File: src/rtl/execute_stage_hs.sv
// -----------------------------------------------------------------------------
// execute_stage_hs
//
// Execute stage of the pipelined RISC-V core with valid/ready handshakes on
// the decode side and the memory side. Single-cycle ALU ops are written into
// the one registered output slot on the accepting edge. With EX_MULDIV_EN
// defined, an iterative unsigned multiply/divide unit runs one bit per cycle
// (DATA_W cycles) and stalls decode until its result is loaded into the slot.
// Without EX_MULDIV_EN, md_i/md_op_i are ignored and every op uses the ALU.
//
// Ports
//   clk, reset          clock (rising edge), async active-low reset
//   in_valid_i/in_ready_o   decode-side handshake
//   has_imm_i, alu_alt_i, alu_op_i, rf_data0_i, rf_data1_i, imm32_i
//                       operands and ALU control (alt: SUB / SRA)
//   rf_we_i, mem_we_i, mem2rf_i, branch_i, check_eq_i, rf_waddr_i, pc_plus1_i
//                       sidebands carried to the output slot
//   md_i, md_op_i       mul/div select: 00 MUL, 01 MULHU, 10 DIVU, 11 REMU
//   flush_i             drop in-flight and held work
//   out_valid_o/out_ready_i memory-side handshake
//   rf_we_o .. pc_branch_o  registered output slot
//   busy_o              mul/div unit not idle
//
// ALU opcodes: 0 ADD/SUB, 1 SLL, 2 SLT, 3 SLTU, 4 XOR, 5 SRL/SRA, 6 OR, 7 AND
// -----------------------------------------------------------------------------
module execute_stage_hs #(
    parameter int ALU_OP_W = 3,
    parameter int DATA_W   = 32,
    parameter int IMM_W    = 32,
    parameter int ADDR_W   = 32,
    parameter int PC_W     = 32
) (
    input  logic                clk,
    input  logic                reset,
    input  logic                in_valid_i,
    output logic                in_ready_o,
    input  logic                has_imm_i,
    input  logic                alu_alt_i,
    input  logic                rf_we_i,
    input  logic                mem_we_i,
    input  logic                mem2rf_i,
    input  logic                branch_i,
    input  logic                check_eq_i,
    input  logic [ALU_OP_W-1:0] alu_op_i,
    input  logic                md_i,
    input  logic [1:0]          md_op_i,
    input  logic [IMM_W-1:0]    imm32_i,
    input  logic [DATA_W-1:0]   rf_data0_i,
    input  logic [DATA_W-1:0]   rf_data1_i,
    input  logic [ADDR_W-1:0]   rf_waddr_i,
    input  logic [PC_W-1:0]     pc_plus1_i,
    input  logic                flush_i,
    output logic                out_valid_o,
    input  logic                out_ready_i,
    output logic                rf_we_o,
    output logic                mem_we_o,
    output logic                mem2rf_o,
    output logic                branch_o,
    output logic                check_eq_o,
    output logic [DATA_W-1:0]   mem_wdata_o,
    output logic [DATA_W-1:0]   alu_result_o,
    output logic [ADDR_W-1:0]   rf_waddr_o,
    output logic [PC_W-1:0]     pc_branch_o,
    output logic                busy_o
);

    localparam int SH_W = $clog2(DATA_W);
    // Sideband bundle: 5 control bits, store data, write address, branch target
    localparam int SB_W = 5 + DATA_W + ADDR_W + PC_W;

    logic                r_out_valid;
    logic [SB_W-1:0]     r_out_sb;
    logic [DATA_W-1:0]   r_result;

    logic [DATA_W-1:0]   w_src0;
    logic [DATA_W-1:0]   w_src1;
    logic [SH_W-1:0]     w_shamt;
    logic [PC_W-1:0]     w_pc_branch;
    logic [SB_W-1:0]     w_sb_in;
    logic [DATA_W-1:0]   w_alu;
    logic                w_slot_free;
    logic                w_idle;
    logic                w_accept;
    logic                w_md_sel;
    logic                w_alu_acc;
    logic                w_md_done;
    logic [DATA_W-1:0]   w_md_result;
    logic [SB_W-1:0]     w_md_sb;

    assign w_src0      = rf_data0_i;
    assign w_src1      = has_imm_i ? DATA_W'(imm32_i) : rf_data1_i;
    assign w_shamt     = w_src1[SH_W-1:0];
    assign w_pc_branch = pc_plus1_i + PC_W'(imm32_i);
    assign w_sb_in     = {rf_we_i, mem_we_i, mem2rf_i, branch_i, check_eq_i,
                          rf_data1_i, rf_waddr_i, w_pc_branch};

    assign w_slot_free = !r_out_valid || out_ready_i;
    assign in_ready_o  = w_idle && w_slot_free && !flush_i;
    assign w_accept    = in_valid_i && in_ready_o;
    assign w_alu_acc   = w_accept && !w_md_sel;

    always_comb begin
        w_alu = '0;
        case (alu_op_i)
            ALU_OP_W'(0): w_alu = alu_alt_i ? (w_src0 - w_src1) : (w_src0 + w_src1);
            ALU_OP_W'(1): w_alu = w_src0 << w_shamt;
            ALU_OP_W'(2): w_alu = {{(DATA_W-1){1'b0}}, ($signed(w_src0) < $signed(w_src1))};
            ALU_OP_W'(3): w_alu = {{(DATA_W-1){1'b0}}, (w_src0 < w_src1)};
            ALU_OP_W'(4): w_alu = w_src0 ^ w_src1;
            ALU_OP_W'(5): w_alu = alu_alt_i ? DATA_W'($signed(w_src0) >>> w_shamt)
                                            : (w_src0 >> w_shamt);
            ALU_OP_W'(6): w_alu = w_src0 | w_src1;
            ALU_OP_W'(7): w_alu = w_src0 & w_src1;
            default:      w_alu = '0;
        endcase
    end

`ifdef EX_MULDIV_EN
    localparam int CNT_W = $clog2(DATA_W);

    typedef enum logic [1:0] {S_IDLE, S_ITER, S_DONE} state_t;

    state_t              r_state;
    logic [CNT_W-1:0]    r_cnt;
    logic [1:0]          r_md_op;
    logic [DATA_W-1:0]   r_hi;    // product high half / partial remainder
    logic [DATA_W-1:0]   r_lo;    // multiplier -> product low half / dividend -> quotient
    logic [DATA_W-1:0]   r_b;     // multiplicand / divisor
    logic [SB_W-1:0]     r_md_sb;

    logic [DATA_W:0]     w_msum;
    logic [DATA_W:0]     w_shift;
    logic [DATA_W:0]     w_trial;

    assign w_md_sel    = md_i;
    assign w_idle      = (r_state == S_IDLE);
    assign busy_o      = !w_idle;
    assign w_md_done   = (r_state == S_DONE) && w_slot_free;
    // MUL/DIVU deliver the low register, MULHU/REMU the high one
    assign w_md_result = r_md_op[0] ? r_hi : r_lo;
    assign w_md_sb     = r_md_sb;

    // Shift-add step: add multiplicand when the current multiplier bit is set,
    // then shift {carry, hi, lo} right by one.
    assign w_msum  = {1'b0, r_hi} + (r_lo[0] ? {1'b0, r_b} : '0);
    // Restoring-divide step: bring in the next dividend bit and trial-subtract.
    // A zero divisor always succeeds, giving all-ones quotient and remainder = dividend.
    assign w_shift = {r_hi, r_lo[DATA_W-1]};
    assign w_trial = w_shift - {1'b0, r_b};

    always_ff @(posedge clk or negedge reset) begin
        if (!reset) begin
            r_state <= S_IDLE;
            r_cnt   <= '0;
        end else if (flush_i) begin
            r_state <= S_IDLE;
            r_cnt   <= '0;
        end else begin
            case (r_state)
                S_IDLE: begin
                    r_cnt <= '0;
                    if (w_accept && md_i)
                        r_state <= S_ITER;
                end
                S_ITER: begin
                    if (r_cnt == CNT_W'(DATA_W - 1)) begin
                        r_cnt   <= '0;
                        r_state <= S_DONE;
                    end else begin
                        r_cnt <= r_cnt + CNT_W'(1);
                    end
                end
                S_DONE: begin
                    if (w_slot_free)
                        r_state <= S_IDLE;
                end
                default: r_state <= S_IDLE;
            endcase
        end
    end

    // Iteration datapath; only meaningful while the FSM is in ITER/DONE
    always_ff @(posedge clk) begin
        if (w_accept && md_i) begin
            r_md_op <= md_op_i;
            r_hi    <= '0;
            r_lo    <= md_op_i[1] ? w_src0 : w_src1;
            r_b     <= md_op_i[1] ? w_src1 : w_src0;
            r_md_sb <= w_sb_in;
        end else if (r_state == S_ITER) begin
            if (r_md_op[1]) begin
                if (!w_trial[DATA_W]) begin
                    r_hi <= w_trial[DATA_W-1:0];
                    r_lo <= {r_lo[DATA_W-2:0], 1'b1};
                end else begin
                    r_hi <= w_shift[DATA_W-1:0];
                    r_lo <= {r_lo[DATA_W-2:0], 1'b0};
                end
            end else begin
                r_hi <= w_msum[DATA_W:1];
                r_lo <= {w_msum[0], r_lo[DATA_W-1:1]};
            end
        end
    end
`else
    logic w_unused_md;

    assign w_unused_md = ^{md_i, md_op_i};
    assign w_md_sel    = 1'b0;
    assign w_idle      = 1'b1;
    assign busy_o      = 1'b0;
    assign w_md_done   = 1'b0;
    assign w_md_result = '0;
    assign w_md_sb     = '0;
`endif

    // Output slot: flush wins, then ALU accept, then mul/div completion, then drain
    always_ff @(posedge clk or negedge reset) begin
        if (!reset) begin
            r_out_valid <= 1'b0;
            r_out_sb    <= '0;
            r_result    <= '0;
        end else if (flush_i) begin
            r_out_valid <= 1'b0;
        end else if (w_alu_acc) begin
            r_out_valid <= 1'b1;
            r_out_sb    <= w_sb_in;
            r_result    <= w_alu;
        end else if (w_md_done) begin
            r_out_valid <= 1'b1;
            r_out_sb    <= w_md_sb;
            r_result    <= w_md_result;
        end else if (w_slot_free) begin
            r_out_valid <= 1'b0;
        end
    end

    assign out_valid_o  = r_out_valid;
    assign alu_result_o = r_result;
    assign {rf_we_o, mem_we_o, mem2rf_o, branch_o, check_eq_o,
            mem_wdata_o, rf_waddr_o, pc_branch_o} = r_out_sb;

endmodule
File: config.mk
export PLATFORM = ihp-sg13g2
export DESIGN_NAME = execute_stage_hs
export DESIGN_NICKNAME = d
export VERILOG_FILES = /design/src/rtl/execute_stage_hs.sv
export SDC_FILE = /design/constraint.sdc
export NUM_CORES = 1
export LEC_CHECK = 0
export ABC_CLOCK_PERIOD_IN_PS = 5400
export BUFFER_PORTS_ARGS = -buffer_cell sg13g2_buf_2
export CAP_MARGIN = 10
export CORE_UTILIZATION = 60
export CTS_CLUSTER_DIAMETER = 60
export DETAILED_ROUTE_END_ITERATION = 10
export GPL_TIMING_DRIVEN = 0
export PLACE_DENSITY_LB_ADDON = 0.08
export SYNTH_ARGS = -nofsm -noshare
export SYNTH_HDL_FRONTEND = slang
export SYNTH_SLANG_ARGS = --single-unit
File: constraint.sdc
create_clock -name clk -period 5.4 [get_ports clk]
set_clock_uncertainty 0.05 [all_clocks]
set_input_delay 0.54 -clock clk [delete_from_list [all_inputs] [get_ports clk]]
set_output_delay 0.54 -clock clk [all_outputs]
set_load 0.05 [all_outputs]
==> impl_metrics.yaml, run 1 <==
global_routing:
  grt_max_degree: 17
  gr-usage-all-layers_pct: 19.31
  grt_pass1_vias: 17745
  grt_overflow_total: 0
  antenna_found_initial: 1
  grt_pass1_wl_mm: 134.3
final_layout:
  drive_above_1_share_pct: 12.89
  n_antenna_cell: 0
  seqCellArea_sq_um: 6565
  nNetsFinal: 2827
  area_growth_pct: 17.78
  n_fill_cell: 2370
  layout_common_cells: "buf_1 (400), o21ai_1 (287), buf_2 (261), nand2_1 (247), a21oi_1 (224)"
  multi_input_area_sq_um: 17900
  final_common_cell: "buf_1"
  fin_cells: 2653
yosys:
  synthTopCellsByArea: "dfrbpq_1 (24%), mux2_1 (11%), o21ai_1 (9.5%)"
  synth_warnings: 1
  synth_compound_area_share_pct: 25.05
  synth_top_cell_by_area: "dfrbpq_1"
  avgSynthCellArea_sq_um: 12.43
  synth_top_area_share_pct: 24.03
  synthFlopType: "dfrbpq_1"
  ys_ff_latch: 134
  muxShareOfSynthArea_pct: 12.69
  ys_types: 39
  synth_comb_area_leader: "compound AO/OA/AOI/OAI gates"
  ys_seq_area_share_pct: 24.03
  synth_area_sq_um: 27320
  synth-simple-area-share_pct: 21.79
  synth_cells: 2198
  syn-num-nets: 2376
  synth_xor_xnor_area_share_pct: 6.004
clock_network:
  cts_tree: "built"
  cts-root-buf: "buf_8"
  h-tree-depth: 5
  max-clock-path-buffers: 3
  cts.sinks: 134
  clk_latency_ns: 0.38
  cts_inserted_buffers: 49
  cts_hold_buf: 0
  clk_pin_slew_ns: 0.02
run_status:
  violations: "max-fanout violations"
  status: "finished, violations left"
worst_setup_path:
  rr_startpoint: "out_valid_o"
  crit_path_frequent_cell: "buf_1"
  crit_arrival_ns: 5.35
  startpoint_type: "primary input"
  crit_start: "has_imm_i"
  critPathMaxFanout: 8
  critPathKind: "in -> reg"
  required_ns: 5.58
  crit_path_end_kind: "flop"
  crit_path_top_delay_cell: "buf_1"
  crit_path_max_incr_delay_ns: 0.24
drt:
  wl_metal2_mm: 37.27
  vias: 18978
  wire_per_inst_um: 35.04
  ant_nets: 0
  wl_metal4_mm: 12.67
  via_per_inst: 7.153
  firstDrtPassIters: 5
  routed_wl_mm: 92.95
  drc: 0
  drt_iter0_markers: 2124
  dr_wl_metal3_mm: 39.89
min_path:
  min_path_type: "reg -> reg"
  worstHoldStart: "r_out_sb[10]"
pwr:
  p_leak_nw: 984.3
  irDropWorstVdd_mv: 3.201
  total_power_mw: 4.508
  powerDensity_nw_per_um2: 140.1
sta:
  hold_slack_ns: 0.2317
  worst_pin_slew_ns: 0.3985
  maxSlewViolCount: 0
  setup_viol: 0
  fin_ws_ns: 0.2315
  maxSlewHeadroom_pct: 84.11
  rsz0062_at_grt: "false"
  post-route-period-util_pct: 95.71
  finalHoldViolCount: 0
  drv_fanout: 1
  fin_crit_ns: 5.168
  clock.fmax_mhz: 193.5
floorplan:
  dieArea_sq_um: 61700
  dieHeight_um: 248.4
  core_region_area_sq_um: 45110
  start_util_pct: 60.56
  ios: 314
  num_rows: 56
  die_x_um: 248.4
  nWellTaps: 0
placement:
  place_inst: 2598
  dp_hpwl_mm: 77.23
  dp_worst_setup_slack_ns: -0.4710
  gp_congestion: 0.6833
  io_buffers: 226
flow_run:
  maxCapViolations: 0
==> layout make-up <==
cell class,count,area share [%]
multi-input cells,1702,55.64
flip-flops and latches,134,20.40
clock inverters,6,0.1015
clock buffers,49,4.675
repair buffers,400,10.32
tie cells,1,0.02256
plain buffers,282,7.494
inverters,79,1.342
==> cells by family (layout without fill, tap and decap cells) <==
kind of cell	count (synthesis)	after routing
flip-flops	134	134
AO/OA/AOI/OAI	686	686
XOR/XNOR	113	113
buffers and inverters	361	816
other	1	1
multiplexers	180	180
AND/OR/NAND/NOR	723	723
==> routing by layer <==
metal | GRT usage [%] | up-vias | part of all wire (%)
Metal1 | - | 8578 | -
Metal3 | 30.43 | 1593 | 43
Metal5 | 1.188 | - | 3.4
Metal2 | 42.48 | 8539 | 40
Metal4 | 4.663 | 268 | 14
==> cells in the mapped netlist, types with 9 or more instances <==
| library cell | n |
|---|---|
| xnor2_1 | 94 |
| nand3_1 | 45 |
| mux4_1 | 10 |
| nor2b_1 | 37 |
| xor2_1 | 19 |
| buf_2 | 31 |
| a22oi_1 | 69 |
| nor3_1 | 28 |
| buf_4 | 11 |
| and2_1 | 40 |
| nand4_1 | 19 |
| a221oi_1 | 58 |
| buf_1 | 230 |
| inv_1 | 78 |
| and3_1 | 9 |
| dfrbpq_1 | 134 |
| o21ai_1 | 287 |
| nand2b_1 | 33 |
| a21o_1 | 44 |
| nor2_1 | 209 |
| mux2_1 | 169 |
| nand3b_1 | 13 |
| or2_1 | 19 |
| a21oi_1 | 224 |
| nand2_1 | 247 |
==> worst paths after layout <==
path	end	depth (start not counted)	slack, ns
min in group asynchronous	alu_result_o[29]	3	0.74
setup reg to reg	r_out_sb[46]	11	2.97
max in group asynchronous	r_out_sb[12]	5	3.89
setup / recovery	alu_result_o[27]	29	0.23
hold reg to reg	r_out_sb[10]	2	0.23
hold / removal	r_out_sb[10]	2	0.23
==> worst max-delay path, delay by kind of cell <==
| family | cells | cell delay (ns) |
|---|---|---|
| AOI/OAI and AO/OA | 5 | 0.74 |
| buffers and inverters | 21 | 3.69 |
| and+or+nand+nor | 3 | 0.37 |
==> state kept, by name, summed over array words and instances, names as in the netlist <==
signal / cells
alu_result_o: 32
out_valid_o: 1
r_out_sb: 101
==> what timing repair did <==
item	4_1_cts	5_1_grt
resized for setup	1	3
pin swaps	0	0
endpoints found under the hold margin	0	0
setup buffers	0	0
endpoints found under the setup margin	7	19
==> power by group <==
part	switching, mW	total (mW)	internal, mW
registers	0.0572	1.62	1.56
logic	1.05	1.59	0.541
clock network	0.415	1.30	0.882
==> through the flow <==
stage | utilization, % | TNS, ns | area (sq um)
after floorplan | - | 0 | 27320
after global placement | 65.10 | 0 | 29370
after detailed placement | 67.90 | -7.756 | 30630
after CTS | 71.31 | 0 | 32170
after global routing | 71.32 | 0 | 32180
final | 71.32 | 0 | 32180
Power figures use the tool's default switching activity.
==> inputs of run 2 (changes only) <==
--- a/config.mk
+++ b/config.mk
@@ -5,9 +5,11 @@
 export SDC_FILE = /design/constraint.sdc
 export NUM_CORES = 1
 export LEC_CHECK = 0
+export ABC_AREA = 1
 export ABC_CLOCK_PERIOD_IN_PS = 5400
 export BUFFER_PORTS_ARGS = -buffer_cell sg13g2_buf_2
 export CAP_MARGIN = 10
+export CORE_MARGIN = 18
 export CORE_UTILIZATION = 60
 export CTS_CLUSTER_DIAMETER = 60
 export DETAILED_ROUTE_END_ITERATION = 10
==> run 2 against run 1 <==
  * The flow still finishes with violations (max-fanout violations)
  * Via count decreased by 8.0%
  * Area after synthesis decreased by 12%
  * Clock power about the same
  * Sequential share of layout area increased by 2.1 points
  * Global-route usage decreased by 0.24 points
  * Register-to-register slack improved by 0.20 ns
  * Worst hold slack improved by 0.0014 ns
  * Flip-flop and latch count unchanged
  * Non-clock buffer count decreased by 116
  * Maximum frequency increased by 27%
  * Critical path type unchanged
  * Largest cell class unchanged
==> impl_metrics.yaml, run 2 <==
floorplan:
  core_region_area_sq_um: 39340
  num_rows: 52
  dieHeight_um: 236.7
  start_util_pct: 61.45
  die_x_um: 236.7
  ios: 314
  nWellTaps: 0
  dieArea_sq_um: 56040
final_layout:
  post-route-util_pct: 74.06
  n_antenna_cell: 0
  final_common_cell: "nand2_1"
  multi_input_area_sq_um: 14590
  layout_common_cells: "nand2_1 (423), buf_2 (295), inv_1 (258), nor2_1 (254), buf_1 (249)"
  n_fill_cell: 2026
  top_register: "r_out_sb"
  seqCellArea_sq_um: 6565
  drive_above_1_share_pct: 17.40
  area_growth_pct: 20.52
  nNetsFinal: 2800
  fin_cells: 2626
  largest_register_ffs: 101
clock_network:
  max-clock-path-buffers: 3
  cts_hold_buf: 0
  post-cts-setup-buffers: 0
  clk_pin_slew_ns: 0.03
  cts_inserted_buffers: 49
  cts_resized: 0
  cts.sinks: 134
  clk_latency_ns: 0.37
  cts-root-buf: "buf_8"
  cts_tree: "built"
  h-tree-depth: 5
yosys:
  synth_commonest_cells: "nand2_1 (423), nor2_1 (254), inv_1 (252)"
  synthFlopType: "dfrbpq_1"
  ys_seq_area_share_pct: 27.15
  synth_warnings: 1
  ys_types: 38
  synth_top_cell_by_area: "dfrbpq_1"
  synth_area_sq_um: 24180
  synthTopCellsByArea: "dfrbpq_1 (27%), nand2_1 (13%), a21oi_1 (9.1%)"
  syn-num-nets: 2347
  ys_ff_latch: 134
  avgSynthCellArea_sq_um: 11.15
  synth_top_area_share_pct: 27.15
  synth_cells: 2169
  yosysMostFrequentCell: "nand2_1"
sta:
  fin_crit_ns: 4.054
  setup_viol: 0
  worst_pin_slew_ns: 0.4080
  tns_ns: 0
  rsz0062_at_grt: "false"
  maxSlewViolCount: 0
  post-route-period-util_pct: 75.07
  clock.fmax_mhz: 246.7
  fin_ws_ns: 1.346
  maxSlewHeadroom_pct: 83.73
  finalHoldViolCount: 0
  drv_fanout: 1
drt:
  drc: 0
  vias: 17459
  wire_per_inst_um: 32.05
  wl_metal2_mm: 34.54
  firstDrtPassIters: 5
  via_per_inst: 6.649
  wl_metal4_mm: 11.04
  drt_iter0_markers: 1594
  ant_nets: 0
  routed_wl_mm: 84.17
  dr_wl_metal3_mm: 36.62
worst_setup_path:
  critPathMaxFanout: 8
  startpoint_type: "primary input"
  crit_path_end_kind: "flop"
  required_ns: 5.59
  crit_path_max_incr_delay_ns: 0.34
  crit_path_top_delay_cell: "buf_1"
  critPathKind: "in -> reg"
  crit_path_frequent_cell: "nand2_1"
  crit_arrival_ns: 4.24
placement:
  dp_worst_setup_slack_ns: 1.117
  place_inst: 2571
  dp_hpwl_mm: 69.89
  gp_congestion: 0.7420
  io_buffers: 279
pwr:
  p_leak_nw: 804.2
  irDropWorstVdd_mv: 8.450
  powerDensity_nw_per_um2: 143.7
run_status:
  status: "finished, violations left"
  violations: "max-fanout violations"
global_routing:
  grt_overflow_total: 0
  antenna_found_initial: 0
  grt_pass1_vias: 16295
  gr-usage-all-layers_pct: 19.08
  grt_pass1_wl_mm: 120.6
  grt_max_degree: 17
flow_run:
  maxCapViolations: 0
min_path:
  min_path_type: "reg -> reg"
==> run 2: kinds of logic after synthesis <==
group / Yosys count / synth area share [%]
simple gates: 988 / 33.14
buf+inv: 426 / 12.47
compound gates: 542 / 21.59
flops: 134 / 27.15
other cells: 1 / 0.03002
mux: 62 / 4.653
xor+xnor: 16 / 0.9607
==> run 2: area by class of cell <==
type,instances,share of cell area (%)
Multi-Input combinational cell,1608,50.07
Sequential cell,134,22.53
Timing Repair Buffer,402,11.75
Buffer,164,5.274
Clock buffer,49,5.162
Inverter,262,5.075
Clock inverter,6,0.1121
Tie cell,1,0.02491
==> run 2: metal layers <==
metal	GRT usage [%]	vias up	share of wire (%)
Metal3	30.60	1301	44
Metal2	42.39	7898	41
Metal4	4.158	192	13
Metal5	0.6563	-	2.4
Metal1	-	8068	-
==> run 2: final timing paths <==
path	to	cells past startpoint	slack, ns	startpoint
setup / recovery	alu_result_o[0]	49	1.35	rf_data1_i[4]
hold / removal	r_out_sb[78]	2	0.23	r_out_sb[78]
setup reg to reg	r_out_sb[60]	9	3.17	out_valid_o
hold reg to reg	r_out_sb[78]	2	0.23	r_out_sb[78]
max in group asynchronous	r_out_sb[78]	4	4.14	reset
min in group asynchronous	alu_result_o[26]	2	0.60	reset
==> run 2: metrics by stage <==
step                      hold slack (ns)  instance area, sq um  total power [mW]
after floorplan                    0.3677                 24180             2.428
after global placement             0.2265                 26710             2.812
after detailed placement           0.2300                 27600             2.867
after CTS                          0.2213                 29140             4.149
after global routing               0.2074                 29140             4.322
final                              0.2331                 29140             4.187
==> run 2: worst max-delay path: cells and delay by family <==
family	cells	cell delay, ns
simple gates	41	2.64
compound gates	1	0.13
buf+inv	7	0.90
==> run 2: where the power goes <==
group | internal (mW) | switching [mW]
Combinational | 0.403 | 0.904
Clock | 0.881 | 0.402
Sequential | 1.54 | 0.0582
==> inputs of run 3 (changes only) <==
--- a/config.mk
+++ b/config.mk
@@ -5,12 +5,12 @@
 export SDC_FILE = /design/constraint.sdc
 export NUM_CORES = 1
 export LEC_CHECK = 0
-export ABC_AREA = 1
-export ABC_CLOCK_PERIOD_IN_PS = 5400
+export ABC_AREA = 0
+export ABC_CLOCK_PERIOD_IN_PS = 3290
 export BUFFER_PORTS_ARGS = -buffer_cell sg13g2_buf_2
 export CAP_MARGIN = 10
 export CORE_MARGIN = 18
-export CORE_UTILIZATION = 60
+export CORE_UTILIZATION = 54
 export CTS_CLUSTER_DIAMETER = 60
 export DETAILED_ROUTE_END_ITERATION = 10
 export GPL_TIMING_DRIVEN = 0
==> constraint.sdc (replaced) <==
create_clock -name clk -period 3.29 [get_ports clk]
set_clock_uncertainty 0.05 [all_clocks]
set_input_delay 0.329 -clock clk [delete_from_list [all_inputs] [get_ports clk]]
set_output_delay 0.329 -clock clk [all_outputs]
set_load 0.05 [all_outputs]
==> run 3 against run 2 <==
  * The run ends with max-fanout violations, negative setup slack unresolved
  * Critical path depth is 17 lower
  * Design area up 13%
  * Non-clock buffer count up 185
  * Flip-flop and latch count stayed put
  * Die area is 21% higher
  * Worst hold slack got worse by 0.14 ns
  * Clock power up 66%
  * Register-to-register slack got worse by 2.3 ns
  * Critical endpoint is now alu_result_o[8]
==> impl_metrics.yaml, run 3 (synthesis gave the netlist of run 1 again) <==
min_path:
  worstHoldStart: "in_valid_i"
  min_path_cells: 3
  worstHoldEndpoint: "out_valid_o"
  min_path_type: "in -> reg"
worst_setup_path:
  r2r-end: "r_out_sb[33]"
  rr_startpoint: "out_valid_o"
  crit_path_top_delay_cell: "a221oi_1"
  crit_start: "rf_data1_i[0]"
  required_ns: 3.48
  crit_arrival_ns: 3.49
  startpoint_type: "primary input"
  critPathKind: "in -> reg"
  crit_path_frequent_cell: "buf_1"
  crit_path_max_incr_delay_ns: 0.29
  r2r_cells: 11
  critPathMaxFanout: 8
  reg2reg_slack_ns: 0.90
  crit_path_end_kind: "flop"
sta:
  maxSlewViolCount: 0
  fin_ws_ns: -0.01006
  setup_viol: 1
  maxSlewHeadroom_pct: 83.10
  fin_crit_ns: 3.300
  clock.fmax_mhz: 303.0
  finalHoldViolCount: 0
  hold_slack_ns: 0.09706
  post-route-period-util_pct: 100.3
  worst_pin_slew_ns: 0.4239
  drv_fanout: 1
  tns_ns: -0.01006
final_layout:
  final_common_cell: "buf_1"
  post-route-util_pct: 65.92
  area_growth_pct: 20.89
  final_area_sq_um: 33030
  drive_above_1_share_pct: 14.40
  nNetsFinal: 2896
  fin_cells: 2722
  layout_common_cells: "buf_1 (428), o21ai_1 (287), buf_2 (281), nand2_1 (247), a21oi_1 (220)"
  largest_register_ffs: 101
  n_fill_cell: 2714
  n_antenna_cell: 0
  top_register: "r_out_sb"
floorplan:
  nWellTaps: 0
  dieArea_sq_um: 68080
  core_region_area_sq_um: 50100
  num_rows: 59
  start_util_pct: 54.53
  dieHeight_um: 260.9
  die_x_um: 260.9
  ios: 314
global_routing:
  grt-busiest-layer: "Metal2"
  grt_overflow_total: 0
  grt_max_degree: 17
  grt_use_metal4_pct: 4.301
  use_metal3_pct: 28.56
  grt_pass1_wl_mm: 136.3
  antenna_found_initial: 0
  use_metal2_pct: 38.98
  grt_pass1_vias: 17842
  gr-usage-all-layers_pct: 17.75
drt:
  drc: 0
  wire_per_inst_um: 35.35
  via_per_inst: 7.050
  vias: 19189
  drt_iter0_markers: 2085
  firstDrtPassIters: 5
  ant_nets: 0
  routed_wl_mm: 96.21
pwr:
  powerDensity_nw_per_um2: 226.7
  irDropWorstVdd_mv: 6.605
  p_leak_nw: 1259
placement:
  dp_hpwl_mm: 78.86
  gp_congestion: 0.6630
  place_inst: 2598
  placed_area_sq_um: 30630
  io_buffers: 226
clock_network:
  clk_latency_ns: 0.37
  clk_pin_slew_ns: 0.03
  cts-root-buf: "buf_8"
  h-tree-depth: 5
  cts_tree: "built"
  max-clock-path-buffers: 3
  cts_inserted_buffers: 49
  cts.sinks: 134
run_status:
  status: "finished, violations left"
  violations: "max-fanout violations, negative setup slack"
flow_run:
  maxCapViolations: 0
-- run 3: what timing repair did --
action | in CTS | in global routing
pin swaps | 15 | 26
hold buffers | 0 | 1
setup endpoints to repair | 32 | 30
endpoints found under the hold margin | 0 | 1
gates resized for setup | 53 | 24
setup buffers | 22 | 48
-- run 3: worst max-delay path by stage --
| stage | to | slack (ns) | cells past startpoint |
|---|---|---|---|
| 2_1_floorplan | alu_result_o[30] | 0.57 | 22 |
| 3_3_place_gp | alu_result_o[2] | -0.17 | 19 |
| 3_5_place_dp | alu_result_o[2] | -2.45 | 29 |
| 4_1_cts | alu_result_o[31] | 0.006 | 28 |
| 5_1_grt | alu_result_o[8] | -0.15 | 34 |
| 6_report | alu_result_o[8] | -0.01 | 32 |
-- run 3: worst max-delay path, delay by kind of cell --
family / cells / cell delay (ns)
simple gates: 4 / 0.49
buf+inv: 22 / 1.77
xor+xnor: 1 / 0.18
mux: 1 / 0.15
compound gates: 4 / 0.56
-- run 3: area by class of cell --
type / count / area, sq um / share of cell area, %
Buffer: 280 / 2449 / 7.416
Clock buffer: 49 / 1504 / 4.554
Clock inverter: 6 / 32.66 / 0.09888
Inverter: 79 / 431.8 / 1.307
Multi-Input combinational cell: 1702 / 17960 / 54.39
Sequential cell: 134 / 6565 / 19.88
Tie cell: 1 / 7.258 / 0.02197
Timing Repair Buffer: 471 / 4073 / 12.33
-- run 3: through the flow --
step | worst slack (ns) | total power, mW
after floorplan | 0.5722 | 4.385
after global placement | -0.1671 | 5.112
after detailed placement | -2.446 | 5.221
after CTS | 0.006262 | 7.386
after global routing | -0.1459 | 7.748
final | -0.01006 | 7.486
-- run 3: report_power, final --
part	total [mW]	switching (mW)	internal [mW]
clock	2.13	0.684	1.45
combinational	2.69	1.75	0.938
sequential	2.66	0.0934	2.57
-- run 3: metal layers --
| layer | up-vias | wire, um |
|---|---|---|
| Metal1 | 8729 | - |
| Metal2 | 8719 | 38680 |
| Metal3 | 1557 | 41970 |
| Metal4 | 184 | 13500 |
| Metal5 | - | 2063 |
